<file path="config.mk">
export PLATFORM = ihp-sg13g2
export DESIGN_NAME = mem_stage_wb
export DESIGN_NICKNAME = d
export VERILOG_FILES = /design/src/rtl/mem_stage_wb.sv
export SDC_FILE = /design/constraint.sdc
export NUM_CORES = 1
export LEC_CHECK = 0
export BUFFER_PORTS_ARGS = -buffer_cell sg13g2_buf_2
export CAP_MARGIN = 20
export CORE_MARGIN = 20
export CORE_UTILIZATION = 50
export CTS_CLUSTER_SIZE = 6
export DETAILED_ROUTE_END_ITERATION = 7
export PLACE_DENSITY = 0.8
export SLEW_MARGIN = 20
export SYNTH_ARGS = -nofsm -noshare
export SYNTH_HDL_FRONTEND = slang
export SYNTH_SLANG_ARGS = --single-unit
</file>
<file path="constraint.sdc">
create_clock -name clk -period 1.1 [get_ports clk]
set_input_delay 0.11 -clock clk [delete_from_list [all_inputs] [get_ports clk]]
set_output_delay 0.11 -clock clk [all_outputs]
set_load 0.05 [all_outputs]
</file>
<file path="src/rtl/mem_stage_wb.sv">
// mem_stage_wb: MEM stage of the MIPS pipeline. Consumes the EX/MEM fields,
// runs the data-memory access over a req/ack bus, stalls the front of the
// pipeline while an access is outstanding, and registers the MEM/WB fields.
// Optional feature: define MEM_TIMEOUT_EN to abort a REQ that waits
// TIMEOUT_CYCLES cycles without an ack. The access then retires with a bus
// error and no register write.
module mem_stage_wb #(
  parameter int ADDR_W         = 32,
  parameter int TIMEOUT_CYCLES = 16
) (
  input  logic              clk,
  input  logic              rst_n,
  input  logic              regwrite,
  input  logic              memtoreg,
  input  logic              memwrite,
  input  logic [31:0]       aluout,
  input  logic [31:0]       writedata,
  input  logic [4:0]        writereg,
  input  logic [31:0]       pcplus4,
  input  logic              jumplink,
  input  logic              syscall,
  output logic              stall,
  output logic              dmem_req,
  output logic              dmem_we,
  output logic [ADDR_W-1:0] dmem_addr,
  output logic [31:0]       dmem_wdata,
  input  logic              dmem_ack,
  input  logic [31:0]       dmem_rdata,
  output logic              regwrite_w,
  output logic [4:0]        writereg_w,
  output logic [31:0]       result_w,
  output logic              syscall_w,
  output logic              bus_err
);

  typedef enum logic [1:0] {IDLE, REQ, DONE} state_t;

  // A zero timeout would abort every access before the bus could answer.
  if (TIMEOUT_CYCLES < 1) begin : g_bad_timeout
    $error("TIMEOUT_CYCLES must be at least 1");
  end

  state_t              state_q, state_d;
  logic                dmem_req_q, dmem_req_d;
  logic                dmem_we_q, dmem_we_d;
  logic [ADDR_W-1:0]   dmem_addr_q, dmem_addr_d;
  logic [31:0]         dmem_wdata_q, dmem_wdata_d;
  logic [31:0]         rdata_q, rdata_d;
  logic                regwrite_w_q, regwrite_w_d;
  logic [4:0]          writereg_w_q, writereg_w_d;
  logic [31:0]         result_w_q, result_w_d;
  logic                syscall_w_q, syscall_w_d;
  logic                access;
  logic                capture;
  logic                err_now;

`ifdef MEM_TIMEOUT_EN
  localparam int CNT_W = $clog2(TIMEOUT_CYCLES + 1);
  localparam logic [CNT_W-1:0] CNT_LAST = CNT_W'(TIMEOUT_CYCLES - 1);
  logic [CNT_W-1:0]    cnt_q, cnt_d;
  logic                err_q, err_d;
  logic                bus_err_q, bus_err_d;
  assign err_now = err_q;
  assign bus_err = bus_err_q;
`else
  assign err_now = 1'b0;
  assign bus_err = 1'b0;
`endif

  assign access = memtoreg | memwrite;

  // Next-state logic: access sequencing, stall request and MEM/WB capture.
  always_comb begin
    state_d      = state_q;
    dmem_req_d   = dmem_req_q;
    dmem_we_d    = dmem_we_q;
    dmem_addr_d  = dmem_addr_q;
    dmem_wdata_d = dmem_wdata_q;
    rdata_d      = rdata_q;
    stall        = 1'b0;
    capture      = 1'b0;
`ifdef MEM_TIMEOUT_EN
    cnt_d        = '0;
    err_d        = err_q;
`endif
    unique case (state_q)
      IDLE: begin
        if (access) begin
          stall        = 1'b1;
          dmem_req_d   = 1'b1;
          dmem_we_d    = memwrite;
          dmem_addr_d  = {aluout[ADDR_W-1:2], 2'b00};
          dmem_wdata_d = writedata;
          state_d      = REQ;
        end else begin
          capture = 1'b1;
        end
      end
      REQ: begin
        stall = 1'b1;
        if (dmem_ack) begin
          rdata_d    = dmem_rdata;
          dmem_req_d = 1'b0;
          state_d    = DONE;
        end
`ifdef MEM_TIMEOUT_EN
        else if (cnt_q == CNT_LAST) begin
          rdata_d    = '0;
          dmem_req_d = 1'b0;
          err_d      = 1'b1;
          state_d    = DONE;
        end else begin
          cnt_d = cnt_q + CNT_W'(1);
        end
`endif
      end
      DONE: begin
        capture = 1'b1;
        state_d = IDLE;
`ifdef MEM_TIMEOUT_EN
        err_d   = 1'b0;
`endif
      end
      default: state_d = IDLE;
    endcase

    // MEM/WB: capture on non-stall edges, bubble otherwise.
    writereg_w_d = writereg_w_q;
    result_w_d   = result_w_q;
    regwrite_w_d = 1'b0;
    syscall_w_d  = 1'b0;
`ifdef MEM_TIMEOUT_EN
    bus_err_d    = 1'b0;
`endif
    if (capture) begin
      regwrite_w_d = regwrite & ~err_now;
      writereg_w_d = writereg;
      syscall_w_d  = syscall;
      if (jumplink)      result_w_d = pcplus4;
      else if (memtoreg) result_w_d = rdata_q;
      else               result_w_d = aluout;
`ifdef MEM_TIMEOUT_EN
      bus_err_d    = err_now;
`endif
    end
  end

  // State, bus and MEM/WB registers; reset abandons any transaction in flight.
  always_ff @(posedge clk or negedge rst_n) begin
    if (!rst_n) begin
      state_q      <= IDLE;
      dmem_req_q   <= 1'b0;
      dmem_we_q    <= 1'b0;
      dmem_addr_q  <= '0;
      dmem_wdata_q <= '0;
      rdata_q      <= '0;
      regwrite_w_q <= 1'b0;
      writereg_w_q <= '0;
      result_w_q   <= '0;
      syscall_w_q  <= 1'b0;
`ifdef MEM_TIMEOUT_EN
      cnt_q        <= '0;
      err_q        <= 1'b0;
      bus_err_q    <= 1'b0;
`endif
    end else begin
      state_q      <= state_d;
      dmem_req_q   <= dmem_req_d;
      dmem_we_q    <= dmem_we_d;
      dmem_addr_q  <= dmem_addr_d;
      dmem_wdata_q <= dmem_wdata_d;
      rdata_q      <= rdata_d;
      regwrite_w_q <= regwrite_w_d;
      writereg_w_q <= writereg_w_d;
      result_w_q   <= result_w_d;
      syscall_w_q  <= syscall_w_d;
`ifdef MEM_TIMEOUT_EN
      cnt_q        <= cnt_d;
      err_q        <= err_d;
      bus_err_q    <= bus_err_d;
`endif
    end
  end

  assign dmem_req   = dmem_req_q;
  assign dmem_we    = dmem_we_q;
  assign dmem_addr  = dmem_addr_q;
  assign dmem_wdata = dmem_wdata_q;
  assign regwrite_w = regwrite_w_q;
  assign writereg_w = writereg_w_q;
  assign result_w   = result_w_q;
  assign syscall_w  = syscall_w_q;

endmodule

</file>
* After elaboration in Yosys (flattened, before gate mapping)
Cells that the tools add are included.
Word-level totals: flip-flop bits (word level) 137, bits of input ports 141, output and inout bits 107
Operators by class: equal/unequal tests 4, muxes and demuxes 14, bitwise logic cells 1, reduce and logical (&&, ||, !) cells 6
Operator list (count):
- 32-bit two-way mux | 2
- 1-bit two-way mux | 6
- 1-bit one-hot mux with 2 select lines | 3
- 2-bit AND reduction | 3
- 2-bit two-way mux | 2
- 2-bit inequality test (second input constant) | 2
- 2-bit one-hot mux with 2 select lines | 1
- 3-bit AND reduction | 1
- 2-bit by 1-bit equality test with 1-bit output (second input constant) | 1
- 2-bit equality test (second input constant) | 1
- 2-bit logical NOT | 1
- 2-bit nonzero test | 1
- 1-bit OR | 1

* Logic depth before layout (Yosys ltp)
Gate-level depths: netlist of the first run.
depth in word-level cells 4, depth in mapped cells 6

* Worst setup path before layout of the first run
Ideal clock, no wire load.
kind input -> register, start point input memtoreg, end point register result_w_q[27], in the netlist result_w[27], arrival time 734 ps, required time 977 ps, setup slack 242 ps, stages on the path 6, path buffers 3, cell sequence buf_8 -> or2_1 -> a21oi_2 -> buf_8 -> buf_8 -> mux2_1
On the way: word-level cells in the longest chain between the ends 3
Ends and longest elaborated chain:
- start: declaration | RTL line 14 | input logic memtoreg,
- 1-bit OR | RTL line 70 | assign access = memtoreg | memwrite;
- 1-bit two-way mux | RTL line 88 | if (access) begin
- 1-bit one-hot mux with 2 select lines | RTL line 86 | unique case (state_q)
- end signal: assignment | RTL line 175 | result_w_q <= result_w_d;
- end: declaration | RTL line 51 | logic [31:0] result_w_q, result_w_d;
Parallel ways exist; a longest one is shown, timed or not. A chain may end at the register's enable or synchronous reset.

* Worst setup path after layout of the first run
start point register state_q[0], end point register dmem_addr_q[17], in the netlist dmem_addr[17]
On the way: word-level cells in the longest chain between the ends 2
Ends and longest elaborated chain:
- start: declaration | RTL line 43 | state_t state_q, state_d;
- start signal: assignment | RTL line 167 | state_q <= state_d;
- 2-bit logical NOT | RTL line 86
- 2-bit AND reduction (no line)
- end signal: assignment | RTL line 170 | dmem_addr_q <= dmem_addr_d;
- end: declaration | RTL line 46 | logic [ADDR_W-1:0] dmem_addr_q, dmem_addr_d;
Every way passes these cells.

==> results of run 1 <==
[cell usage in the layout (no fill, tap or decap), types with 2 or more instances in the layout]
| master | instances |
|---|---|
| tielo | 3 |
| and2_1 | 2 |
| nand2b_1 | 2 |
| inv_1 | 12 |
| buf_8 | 49 |
| dfrbpq_1 | 137 |
| buf_16 | 16 |
| mux2_1 | 196 |
| buf_4 | 10 |
| dlygate4sd3_1 | 107 |
| buf_2 | 259 |
| buf_1 | 20 |
[logic make-up after synthesis]
logic type / synth area share
buf+inv: 0.0362
compound gates: 0.00336
simple gates: 0.00824
mux: 0.330
other cells: 0.000673
flops: 0.622
[worst max-delay path, cell delays in order (launching register included)]
cell and delay [ps]:
dfrbpq_1 210, nor3_2 180, buf_1 120, buf_2 160, mux2_1 210
[stage by stage]
step	instance area [µm²]	total power, mW	setup slack, ps	hold slack (ps)
after floorplan	10800	16.9	242	197
after global placement	13400	19.3	78.7	261
after detailed placement	13400	19.5	76.8	264
after CTS	16700	25.9	96.5	7.36
after global routing	16700	26.9	36.9	0.176
final	16700	26.1	98.0	23.4
[registers in the layout, indices dropped and copies added (netlist names)]
register / count
dmem_wdata: 32
rdata_q: 32
dmem_we: 1
result_w: 32
state_q: 2
syscall_w: 1
dmem_addr: 30
writereg_w: 5
dmem_req: 1
regwrite_w: 1
[repair_timing]
item                                   in CTS  in global routing
endpoints found under the hold margin     105                  3
setup buffers                               0                  0
hold buffers                              104                  3
[where the power goes]
part	internal, mW	switching (mW)	total [mW]
sequential	10.2	0.935	11.1
clock	4.33	1.85	6.18
combinational	3.77	5.02	8.79
total	18.3	7.80	26.1
[per-layer routing]
metal | vias up | GRT usage | part of all wire
Metal1 | 2328 | - | -
Metal4 | 0 | 0.00767 | 0.041
Metal2 | 2273 | 0.303 | 0.58
Metal3 | 132 | 0.152 | 0.38
Metal5 | - | 0 | 0
[Yosys cell counts]
cell type  number
nor2b_1         1
dfrbpq_1      137
buf_8           8
buf_1           6
and2_1          2
buf_4           6
nand2b_1        2
or2_1           1
inv_1           3
a21oi_1         1
nor3_2          1
nand2_1         1
mux2_1        196
nor2_2          1
buf_2           6
a21oi_2         1
a21o_1          1
tielo           1
[cell type report]
type,instances,share of cell area
sequential,137,0.401
timing repair buffer,412,0.284
multi-input combinational,208,0.220
clock buffer,49,0.0898
clock inverter,9,0.00292
tie,3,0.00130
inverter,3,0.000975
[worst paths after layout]
path | startpoint | to | slack, ps | cells past startpoint
max | state_q[0] | dmem_addr[17] | 100 | 4
min | pcplus4[7] | result_w[7] | 20 | 3
max reg2reg | state_q[0] | dmem_addr[17] | 100 | 4
min reg2reg | result_w[7] | result_w[7] | 310 | 1
max in group asynchronous | rst_n | dmem_wdata[31] | 340 | 4
min in group asynchronous | rst_n | rdata_q[17] | 370 | 2
==> reports/results.md, run 1 <==
| Item | This run | Unit |
|---|---|---|
| Run status | complete, but fails checks | - |
| Failing checks | max-fanout violations | - |
| Count of pins on the block boundary | 248 | - |
| Number of nets in the layout | 955 | - |
| Final total negative setup slack | 0 | ps |
| Least-Margin Pin Slew | 264 | ps |
| Global-route congestion overflow total | 0 | - |
| Area of the placeable core | 21000 | µm² |
| Initial DRT Pass Iterations | 4 | - |
| Metal3 routed wirelength | 11300 | µm |
| Max-capacitance violation count | 0 | - |
| Maximum ir drop on the vdd rail | 15600 | µV |
| Via count | 4733 | - |
| Maximum level of the CTS H-tree | 5 | - |
| Total of buffers placed on input and output ports | 244 | - |
| Post-layout min period | 1000 | ps |
| Post-synthesis to final-layout area growth | 55.2 | % |
| Number of max-fanout violations in the final report | 1 | - |
| Final cycle utilization of the critical path | 0.911 | - |
| Clock sinks | 137 | - |
| Maximum net fanout on the critical path | 8 | - |
| Endpoint class of the critical path | register | - |
| Effective utilization at floorplan | 0.513 | - |
| Global-route wire length before repair | 41800 | µm |
| Gate Count Post-Synth | 375 | - |
| Maximum clock rate | 0.998 | GHz |
| Post-route antenna net violation count | 0 | - |
| Largest clock skew in the final design | 12.8 | ps |
| Number of placement rows | 38 | - |
| Metal4 routed wirelength | 1200 | µm |
| DR iter-0 viols | 241 | - |
| Top cell type by total area after synthesis | dfrbpq_1 | - |
| Max-slew headroom at the worst pin | 0.895 | - |
| Sequential cell area | 6710 | µm² |
| Buffer type at the clock tree root | buf_8 | - |
| Number of unique standard cell types used by synthesis | 18 | - |
| Leading post-synthesis cells by cell area | dfrbpq_1 62%, mux2_1 33%, buf_8 1.7%, buf_4 0.81%, buf_2 0.50% | - |
| Pins Over Slew Limit | 0 | - |
| Number of buffers created by CTS | 49 | - |
| DRC Markers | 0 | - |
| Proportion of synthesized chip area in sequential cells | 0.622 | - |
| Overall die width | 187 | µm |
| Critical path arrival | 1240 | ps |
| Syn avg cell area | 28.8 | µm² |
| Dpl cells | 656 | - |
| Unrepaired setup endpoints after global routing | false | - |
| Metal2 Wirelength | 17000 | µm |
| Antenna diode count | 0 | - |
| Vert. Die Dim | 187 | µm |
| Layout fillers | 669 | - |
| Resized cells post-CTS | 0 | - |
| Non-filler cells, final | 821 | - |
| Total global-route track usage | 0.111 | - |
| Overall die area | 34900 | µm² |
| CTS Buffer Depth | 3 | - |
| Final core utilization | 0.796 | - |
| Combined area of the multi-input logic cells | 3680 | µm² |
| Share of final-layout standard cells stronger than drive strength 1 | 0.410 | - |
| Aggregate routed wire length | 29500 | µm |
| Netlist area before placement | 10800 | µm² |
| Leakage Power | 474 | nW |
| Setup violators final | 0 | - |
| Antenna violations before repair | 0 | - |
| Post-detail-place hpwl | 19900 | µm |
| Number of global-route vias before repair | 5073 | - |
| Avg Vias per Cell | 5.76 | - |
| Largest net degree at the start of global routing | 17 | - |
| Fraction of synthesized cell area taken by the top area cell type | 0.622 | - |
| TAP cells | 0 | - |
| Number of endpoints with negative hold slack in the final report | 0 | - |
| Final GP Congestion | 0.594 | - |
| Path type of the worst setup path | reg -> reg | - |
| Power density cells | 1560 | nW/µm² |
| Post-synthesis sequential element count | 137 | - |
| Min-delay worst type | in -> reg | - |
| Average detailed-routed wire length per instance | 36.0 | µm |
| Yosys Warn Count | 1 | - |
| Startpoint kind of the worst setup timing path | register | - |
| Clock insertion delay at the later pin of the skew report | 370 | ps |
| CTS tree | done | - |
| Required time of the critical path | 1340 | ps |
| CTS clk-pin slew, worst paths | 30 | ps |
(Power assumes the default switching activity.)
==> run 2: changes to the inputs <==
--- a/config.mk
+++ b/config.mk
@@ -5,13 +5,14 @@
 export SDC_FILE = /design/constraint.sdc
 export NUM_CORES = 1
 export LEC_CHECK = 0
+export ABC_AREA = 1
 export BUFFER_PORTS_ARGS = -buffer_cell sg13g2_buf_2
 export CAP_MARGIN = 20
 export CORE_MARGIN = 20
 export CORE_UTILIZATION = 50
 export CTS_CLUSTER_SIZE = 6
 export DETAILED_ROUTE_END_ITERATION = 7
-export PLACE_DENSITY = 0.8
+export PLACE_DENSITY = 0.78
 export SLEW_MARGIN = 20
 export SYNTH_ARGS = -nofsm -noshare
 export SYNTH_HDL_FRONTEND = slang
==> run 2 against run 1 <==
- the flow still finishes with violations (max-fanout violations)
- final area is 5.0% higher
- via count is 44% higher
- core utilization is 1.7 points lower
- synthesized cell count is 94% higher
- global-route usage is 1.4 points higher
- final cell count is 48% higher
- combinational power is 9.7% lower
- synthesized area is 9.0% higher
- maximum frequency is 3.8% lower
- non-clock buffer count is 59 higher
- clock skew is 4.6 ps lower
- largest power group unchanged
==> reports/results.md, run 2 <==
| Item | This run | Unit | Change |
|---|---|---|---|
| Run status | complete, but fails checks | - |  |
| Failing checks | max-fanout violations | - |  |
| Overall power of the completed layout | 25.0 | mW | -3.9% |
| Unrepaired setup endpoints after global routing | false | - |  |
| Number of unique standard cell types used by synthesis | 19 | - | +1 |
| Sequential cell area | 6710 | µm² | unchanged |
| Startpoint kind of the worst setup timing path | input port | - |  |
| Avg Vias per Cell | 5.62 | - | -2.5% |
| Leading register cell type out of synthesis | dfrbpq_1 | - |  |
| Effective utilization at floorplan | 0.521 | - | +0.00774 |
| Overall die area | 37400 | µm² | +7.0% |
| Metal3 routed wirelength | 13800 | µm | +22% |
| DR iter-0 viols | 482 | - | +100% |
| Maximum clock rate | 0.960 | GHz | -3.8% |
| Endpoint class of the critical path | register | - |  |
| Combined area of the multi-input logic cells | 3540 | µm² | -3.8% |
| Global-route congestion overflow total | 0 | - | unchanged |
| Top cell type by total area after synthesis | dfrbpq_1 | - |  |
| Fraction of synthesized cell area taken by the top area cell type | 0.571 | - | -0.0512 |
| Path type of the worst setup path | in -> reg | - |  |
| Power density cells | 1420 | nW/µm² | -8.5% |
| Antenna diode count | 0 | - | unchanged |
| Most frequent cells after synthesis | 228 x nand2_1, 137 x dfrbpq_1, 104 x inv_1, 102 x o21ai_1, 64 x nand3_1 | - |  |
| Syn avg cell area | 16.2 | µm² | -44% |
| Pins Over Slew Limit | 0 | - | unchanged |
| Metal2 Wirelength | 19400 | µm | +14% |
| Final total negative setup slack | 0 | ps | unchanged |
| Non-filler cells, final | 1211 | - | +48% |
| Leakage Power | 504 | nW | +6.3% |
| Clock insertion delay at the later pin of the skew report | 370 | ps | about the same |
| Metal4 routed wirelength | 2170 | µm | +82% |
| Maximum ir drop on the vdd rail | 16900 | µV | +8.2% |
| Number of endpoints with negative hold slack in the final report | 0 | - | unchanged |
| DRC Markers | 0 | - | unchanged |
| Netlist area before placement | 11800 | µm² | +9.0% |
| Yosys Warn Count | 1 | - | unchanged |
| Clock sinks | 137 | - | unchanged |
| Vert. Die Dim | 193 | µm | +3.4% |
| Post-route antenna net violation count | 0 | - | unchanged |
| Min-delay worst type | in -> reg | - |  |
| Max-slew headroom at the worst pin | 0.908 | - | +0.0130 |
| Number of buffers created by CTS | 49 | - | unchanged |
| Layout fillers | 824 | - | +23% |
| Proportion of synthesized chip area in sequential cells | 0.571 | - | -0.0512 |
| Least-Margin Pin Slew | 232 | ps | -32.6 ps |
| Number of placement rows | 39 | - | +2.6% |
| Required time of the critical path | 1330 | ps | about the same |
| Most frequent cell after synthesis | nand2_1 | - |  |
| Count of pins on the block boundary | 248 | - | unchanged |
| Number of max-fanout violations in the final report | 1 | - | unchanged |
| Post-synthesis to final-layout area growth | 49.6 | % |  |
| CTS Buffer Depth | 3 | - | unchanged |
| Number of nets in the layout | 1345 | - | +41% |
| Maximum level of the CTS H-tree | 5 | - | unchanged |
| Setup violators final | 0 | - | unchanged |
| CTS tree | done | - |  |
| Via count | 6807 | - | +44% |
| Total of buffers placed on input and output ports | 244 | - | unchanged |
| Max-capacitance violation count | 0 | - | unchanged |
| Initial DRT Pass Iterations | 6 | - | +2 |
| Antenna violations before repair | 0 | - | unchanged |
| Dpl cells | 1026 | - | +56% |
| Post-synthesis sequential element count | 137 | - | unchanged |
| Overall die width | 193 | µm | +3.4% |
| Post-detail-place hpwl | 22700 | µm | +14% |
| Number of global-route vias before repair | 6742 | - | +33% |
| Total global-route track usage | 0.125 | - | +0.0136 |
| Global-route wire length before repair | 51600 | µm | +23% |
| Setup repair bufs after CTS | 0 | - | unchanged |
| Final cycle utilization of the critical path | 0.947 | - | +0.0361 |
| Critical path arrival | 1270 | ps | +30 ps |
| Largest clock skew in the final design | 8.19 | ps | -4.58 ps |
| Post-layout min period | 1040 | ps | +39.7 ps |
| Largest net degree at the start of global routing | 17 | - | unchanged |
| Leading post-synthesis cells by cell area | dfrbpq_1 57%, nand2_1 14%, o21ai_1 7.9%, nand3_1 4.9%, inv_1 4.8% | - |  |
| Gate Count Post-Synth | 726 | - | +94% |
| Average detailed-routed wire length per instance | 29.2 | µm | -19% |
| Commonest cells after routing, fill and taps aside | 266 x buf_2, 228 x nand2_1, 137 x dfrbpq_1 | - |  |
| Share of final-layout standard cells stronger than drive strength 1 | 0.274 | - | -0.136 |
| Most common library cell in the layout ignoring fill and taps | buf_2 | - |  |
| CTS clk-pin slew, worst paths | 20 | ps | about the same |
| TAP cells | 0 | - | unchanged |
| Area of the placeable core | 22600 | µm² | +7.3% |
| Maximum net fanout on the critical path | 8 | - | unchanged |
| Final GP Congestion | 0.572 | - | -3.8% |
| Buffer type at the clock tree root | buf_8 | - |  |
| Aggregate routed wire length | 35300 | µm | +20% |
==> run 2: cell types whose count changed in the layout (fill, tap and decap cells not counted), sizes merged, moves of 2 or more <==
cell / delta
nand3: +64
nor2: +3
inv: +104
dlygate4sd3: +20
buf: +39
nand2b: +30
nand2: +229
and2: -2
o21ai: +102
mux2: -196
==> run 2: cell type report <==
| cell class | instances | area share |
|---|---|---|
| inverters | 107 | 0.0340 |
| multi-input cells | 435 | 0.201 |
| clock buffers | 49 | 0.0855 |
| repair buffers | 471 | 0.294 |
| tie cells | 3 | 0.00124 |
| clock inverters | 9 | 0.00279 |
| flip-flops and latches | 137 | 0.382 |
==> run 2: worst max-delay path: stages <==
cell,delay (ps)
dlygate4sd3_1,360
buf_2,90
nor2_2,70
nor2_2,50
nand2_2,70
buf_1,190
buf_1,190
nand2_1,90
o21ai_1,60
==> run 2: power by group <==
group	switching, mW	total [mW]	internal, mW
Clock	1.91	6.24	4.33
Combinational	5.53	7.94	2.42
Sequential	0.848	10.8	9.99
Total	8.29	25.0	16.7
==> run 2: layer usage <==
metal / global-route usage / up-vias / share of wire
Metal3: 0.170 / 293 / 0.39
Metal1: - / 3322 / -
Metal2: 0.344 / 3192 / 0.55
Metal5: 0 / - / 0
Metal4: 0.00553 / 0 / 0.061
==> run 2: stage by stage <==
stage | hold WS, ps | area [µm²] | setup slack [ps] | utilization
5_1_grt | 1.68 | 17600 | 12.0 | 0.779
3_3_place_gp | 265 | 14000 | 152 | 0.618
2_1_floorplan | 191 | 11800 | 334 | -
3_5_place_dp | 267 | 14000 | 92.3 | 0.618
6_report | 24.7 | 17600 | 58.4 | 0.779
4_1_cts | 0.111 | 17600 | 100 | 0.778
==> run 2: kinds of logic after synthesis <==
kind of cell / count (synthesis) / synth area share
AOI/OAI and AO/OA: 103 / 0.0795
buffers and inverters: 153 / 0.127
DFF: 137 / 0.571
other: 1 / 0.000617
and+or+nand+nor: 332 / 0.222
==> run 2: final timing paths <==
kind / to / depth (start not counted) / from / slack [ps]
worst max-delay path: dmem_addr[26] / 9 / memwrite / 60
worst min-delay path: result_w[2] / 4 / pcplus4[2] / 20
worst max register to register: dmem_addr[27] / 5 / state_q[1] / 100
worst min register to register: rdata_q[4] / 2 / rdata_q[4] / 290
max in group asynchronous: rdata_q[25] / 3 / rst_n / 670
min in group asynchronous: dmem_wdata[30] / 2 / rst_n / 80
==> run 2: what timing repair did <==
action,4_1_cts,5_1_grt
hold buffers,125,2
endpoints found under the hold margin,125,2
gates resized for setup,0,1
setup endpoints to repair,0,3
==> run 3: changes to the inputs <==
--- a/config.mk
+++ b/config.mk
@@ -12,7 +12,7 @@
 export CORE_UTILIZATION = 50
 export CTS_CLUSTER_SIZE = 6
 export DETAILED_ROUTE_END_ITERATION = 7
-export PLACE_DENSITY = 0.78
+export PLACE_DENSITY_LB_ADDON = 0.25
 export SLEW_MARGIN = 20
 export SYNTH_ARGS = -nofsm -noshare
 export SYNTH_HDL_FRONTEND = slang
==> constraint.sdc (replaced) <==
create_clock -name clk -period 1.1 [get_ports clk]
set_input_delay 0.055 -clock clk [delete_from_list [all_inputs] [get_ports clk]]
set_output_delay 0.055 -clock clk [all_outputs]
set_load 0.05 [all_outputs]
==> run 3 against run 2 <==
- the flow still finishes with violations (max-fanout violations)
- worst setup slack better by 15 ps
- sequential power about the same
- flip-flop and latch count is the same
- core utilization is 0.088 points higher
- die area is the same
- critical path depth fell by 4
- total power fell by 0.93%
- first-iteration DRC count fell by 28%
- largest cell class unchanged
- wire length down 4.2%
==> reports/results.md, run 3 (synthesis gave the netlist of run 2 again) <==
| Item | This run | Unit | Change |
|---|---|---|---|
| Antenna violations before repair | 0 | - | unchanged |
| Source of the worst register-to-register timing path | state_q[1] | - |  |
| Largest net degree at the start of global routing | 17 | - | unchanged |
| Initial DRT Pass Iterations | 4 | - | -2 |
| Maximum level of the CTS H-tree | 5 | - | unchanged |
| Vert. Die Dim | 193 | µm | unchanged |
| Clock insertion delay at the later pin of the skew report | 370 | ps | about the same |
| Maximum ir drop on the vdd rail | 26400 | µV | +56% |
| CTS Buffer Depth | 3 | - | unchanged |
| Max-capacitance violation count | 0 | - | unchanged |
| Total internal power | 16.7 | mW | -0.26% |
| Maximum net fanout on the critical path | 8 | - | unchanged |
| Area of the placeable core | 22600 | µm² | unchanged |
| Fraction of power consumed by combinational cells | 0.316 | - | about the same |
| Post-detail-place hpwl | 22500 | µm | -0.89% |
| TAP cells | 0 | - | unchanged |
| Share of final-layout standard cells stronger than drive strength 1 | 0.262 | - | -0.0122 |
| Post-route antenna net violation count | 0 | - | unchanged |
| Total global-route track usage | 0.120 | - | -0.00478 |
| Most common library cell in the layout ignoring fill and taps | buf_2 | - |  |
| Required time of the critical path | 1320 | ps | about the same |
| Net Sw Power | 8.10 | mW | -2.3% |
| DRC Markers | 0 | - | unchanged |
| Number of nets in the layout | 1352 | - | +0.52% |
| Startpoint kind of the worst setup timing path | register | - |  |
| Number of placement rows | 39 | - | unchanged |
| Power density cells | 1410 | nW/µm² | -1.0% |
| Dominant delay contributor by cell family on the critical path | buffers and inverters | - |  |
| Instance area after placement | 13800 | µm² | -0.96% |
| Sequential cell area | 6710 | µm² | unchanged |
| Pins Over Slew Limit | 0 | - | unchanged |
| Layout fillers | 847 | - | +2.8% |
| Clock power share | 0.249 | - | about the same |
| Cell at the slowest stage of the critical path | dfrbpq_1 | - |  |
| Aggregate routed wire length | 33900 | µm | -4.2% |
| Avg Vias per Cell | 5.40 | - | -3.9% |
| Critical path arrival | 1250 | ps | -20 ps |
| Overall die area | 37400 | µm² | unchanged |
| Number of global-route vias before repair | 6740 | - | -0.030% |
| Buffer type at the clock tree root | buf_8 | - |  |
| Run status | complete, but fails checks | - |  |
| Total of buffers placed on input and output ports | 244 | - | unchanged |
| Final GP Congestion | 0.569 | - | -0.47% |
| CTS tree | done | - |  |
| Global-route congestion overflow total | 0 | - | unchanged |
| Unrepaired setup endpoints after global routing | false | - |  |
| Min-delay worst type | in -> reg | - |  |
| Max-slew headroom at the worst pin | 0.896 | - | -0.0118 |
| Combined area of the multi-input logic cells | 3540 | µm² | unchanged |
| Path type of the worst setup path | reg -> reg | - |  |
| Largest clock skew in the final design | 7.66 | ps | -0.533 ps |
| Global-route wire length before repair | 49800 | µm | -3.4% |
| Number of endpoints with negative hold slack in the final report | 0 | - | unchanged |
| Post-route worst hold slack | 14.9 | ps | -9.78 ps |
| Critical path cell sequence | nor2_2 -> nand2_2 -> buf_2 -> buf_1 -> o21ai_1 | - |  |
| Post-synthesis to final-layout area growth | 49.8 | % |  |
| Critical path's largest stage delay | 190 | ps | -170 ps |
| Leakage Power | 499 | nW | -0.95% |
| Least-Margin Pin Slew | 261 | ps | +29.7 ps |
| CTS clk-pin slew, worst paths | 30 | ps | about the same |
| Share of total power in sequential cells | 0.435 | - | +0.002 |
| Endpoint class of the critical path | register | - |  |
| Maximum clock rate | 0.974 | GHz | +1.4% |
| Average detailed-routed wire length per instance | 27.8 | µm | -4.8% |
| Post-layout min period | 1030 | ps | -14.9 ps |
| Origin of the worst setup path | state_q[1] | - |  |
| Switching Share | 0.327 | - | -0.00452 |
| Count of pins on the block boundary | 248 | - | unchanged |
| Final total negative setup slack | 0 | ps | unchanged |
| Buffers & Inverters on Critical Path | 2 | - | -2 |
| DR iter-0 viols | 348 | - | -28% |
| Hold path startpoint | aluout[1] | - |  |
| Setup violators final | 0 | - | unchanged |
| Failing checks | max-fanout violations | - |  |
| Antenna diode count | 0 | - | unchanged |
| Number of buffers created by CTS | 49 | - | unchanged |
| Via count | 6576 | - | -3.4% |
| Number of max-fanout violations in the final report | 1 | - | unchanged |
| Total non-filler cell area in the finished layout | 17600 | µm² | +0.11% |
| Clock sinks | 137 | - | unchanged |
| Final cycle utilization of the critical path | 0.933 | - | -0.0135 |
| Commonest cells after routing, fill and taps aside | 261 x buf_2, 228 x nand2_1, 137 x dfrbpq_1 | - |  |
| Overall die width | 193 | µm | unchanged |
| Effective utilization at floorplan | 0.521 | - | unchanged |
run 3: power groups by stage:
| stage | clock network (mW) | logic [mW] | registers [mW] |
|---|---|---|---|
| final | 6.17 | 7.83 | 10.8 |
| after global routing | 6.46 | 8.37 | 11.0 |
| after CTS | 6.18 | 7.66 | 10.8 |
| after detailed placement | 0 | 7.33 | 10.8 |
| after global placement | 0 | 7.22 | 10.7 |
| after floorplan | 0 | 2.82 | 13.5 |
run 3: cell type report:
class,count,area share
tie,3,0.00124
sequential,137,0.381
clock inverter,9,0.00278
multi-input combinational,435,0.201
inverter,107,0.0340
clock buffer,49,0.0854
timing repair buffer,478,0.294
run 3: path summary, 6_finish.rpt:
| check | to | slack (ps) | cells after the start |
|---|---|---|---|
| max | dmem_addr[5] | 70 | 5 |
| min | result_w[1] | 10 | 5 |
| max reg2reg | dmem_addr[5] | 70 | 5 |
| min reg2reg | rdata_q[7] | 290 | 2 |
| max in group asynchronous | rdata_q[3] | 610 | 3 |
| min in group asynchronous | dmem_addr[14] | 110 | 2 |
run 3: metrics by stage:
stage,setup slack [ps],cells,total power [mW],util
after floorplan,338,728,16.3,-
after global placement,88.8,1024,18.0,0.612
after detailed placement,88.2,1024,18.1,0.612
after CTS,98.9,1217,24.6,0.779
after global routing,7.01,1218,25.8,0.780
final,73.2,1218,24.8,0.780
run 3: worst min-delay path: cells and delay by family:
family | cells | cell delay [ps]
buffers and inverters | 1 | 60
and+or+nand+nor | 4 | 240
run 3: timing repair:
item                                    in CTS  in global routing
endpoints found under the setup margin       0                  4
resized for setup                            0                  1
hold buffers                               135                  0
endpoints found under the hold margin      135                  0
setup buffers                                0                  1
run 3: routing by layer:
metal / wire length [µm] / global-route usage / up-vias
Metal1: - / - / 3332
Metal2: 18100 / 0.311 / 3046
Metal3: 14400 / 0.179 / 198
Metal4: 1300 / 0.00517 / 0
Metal5: 0 / 0 / -
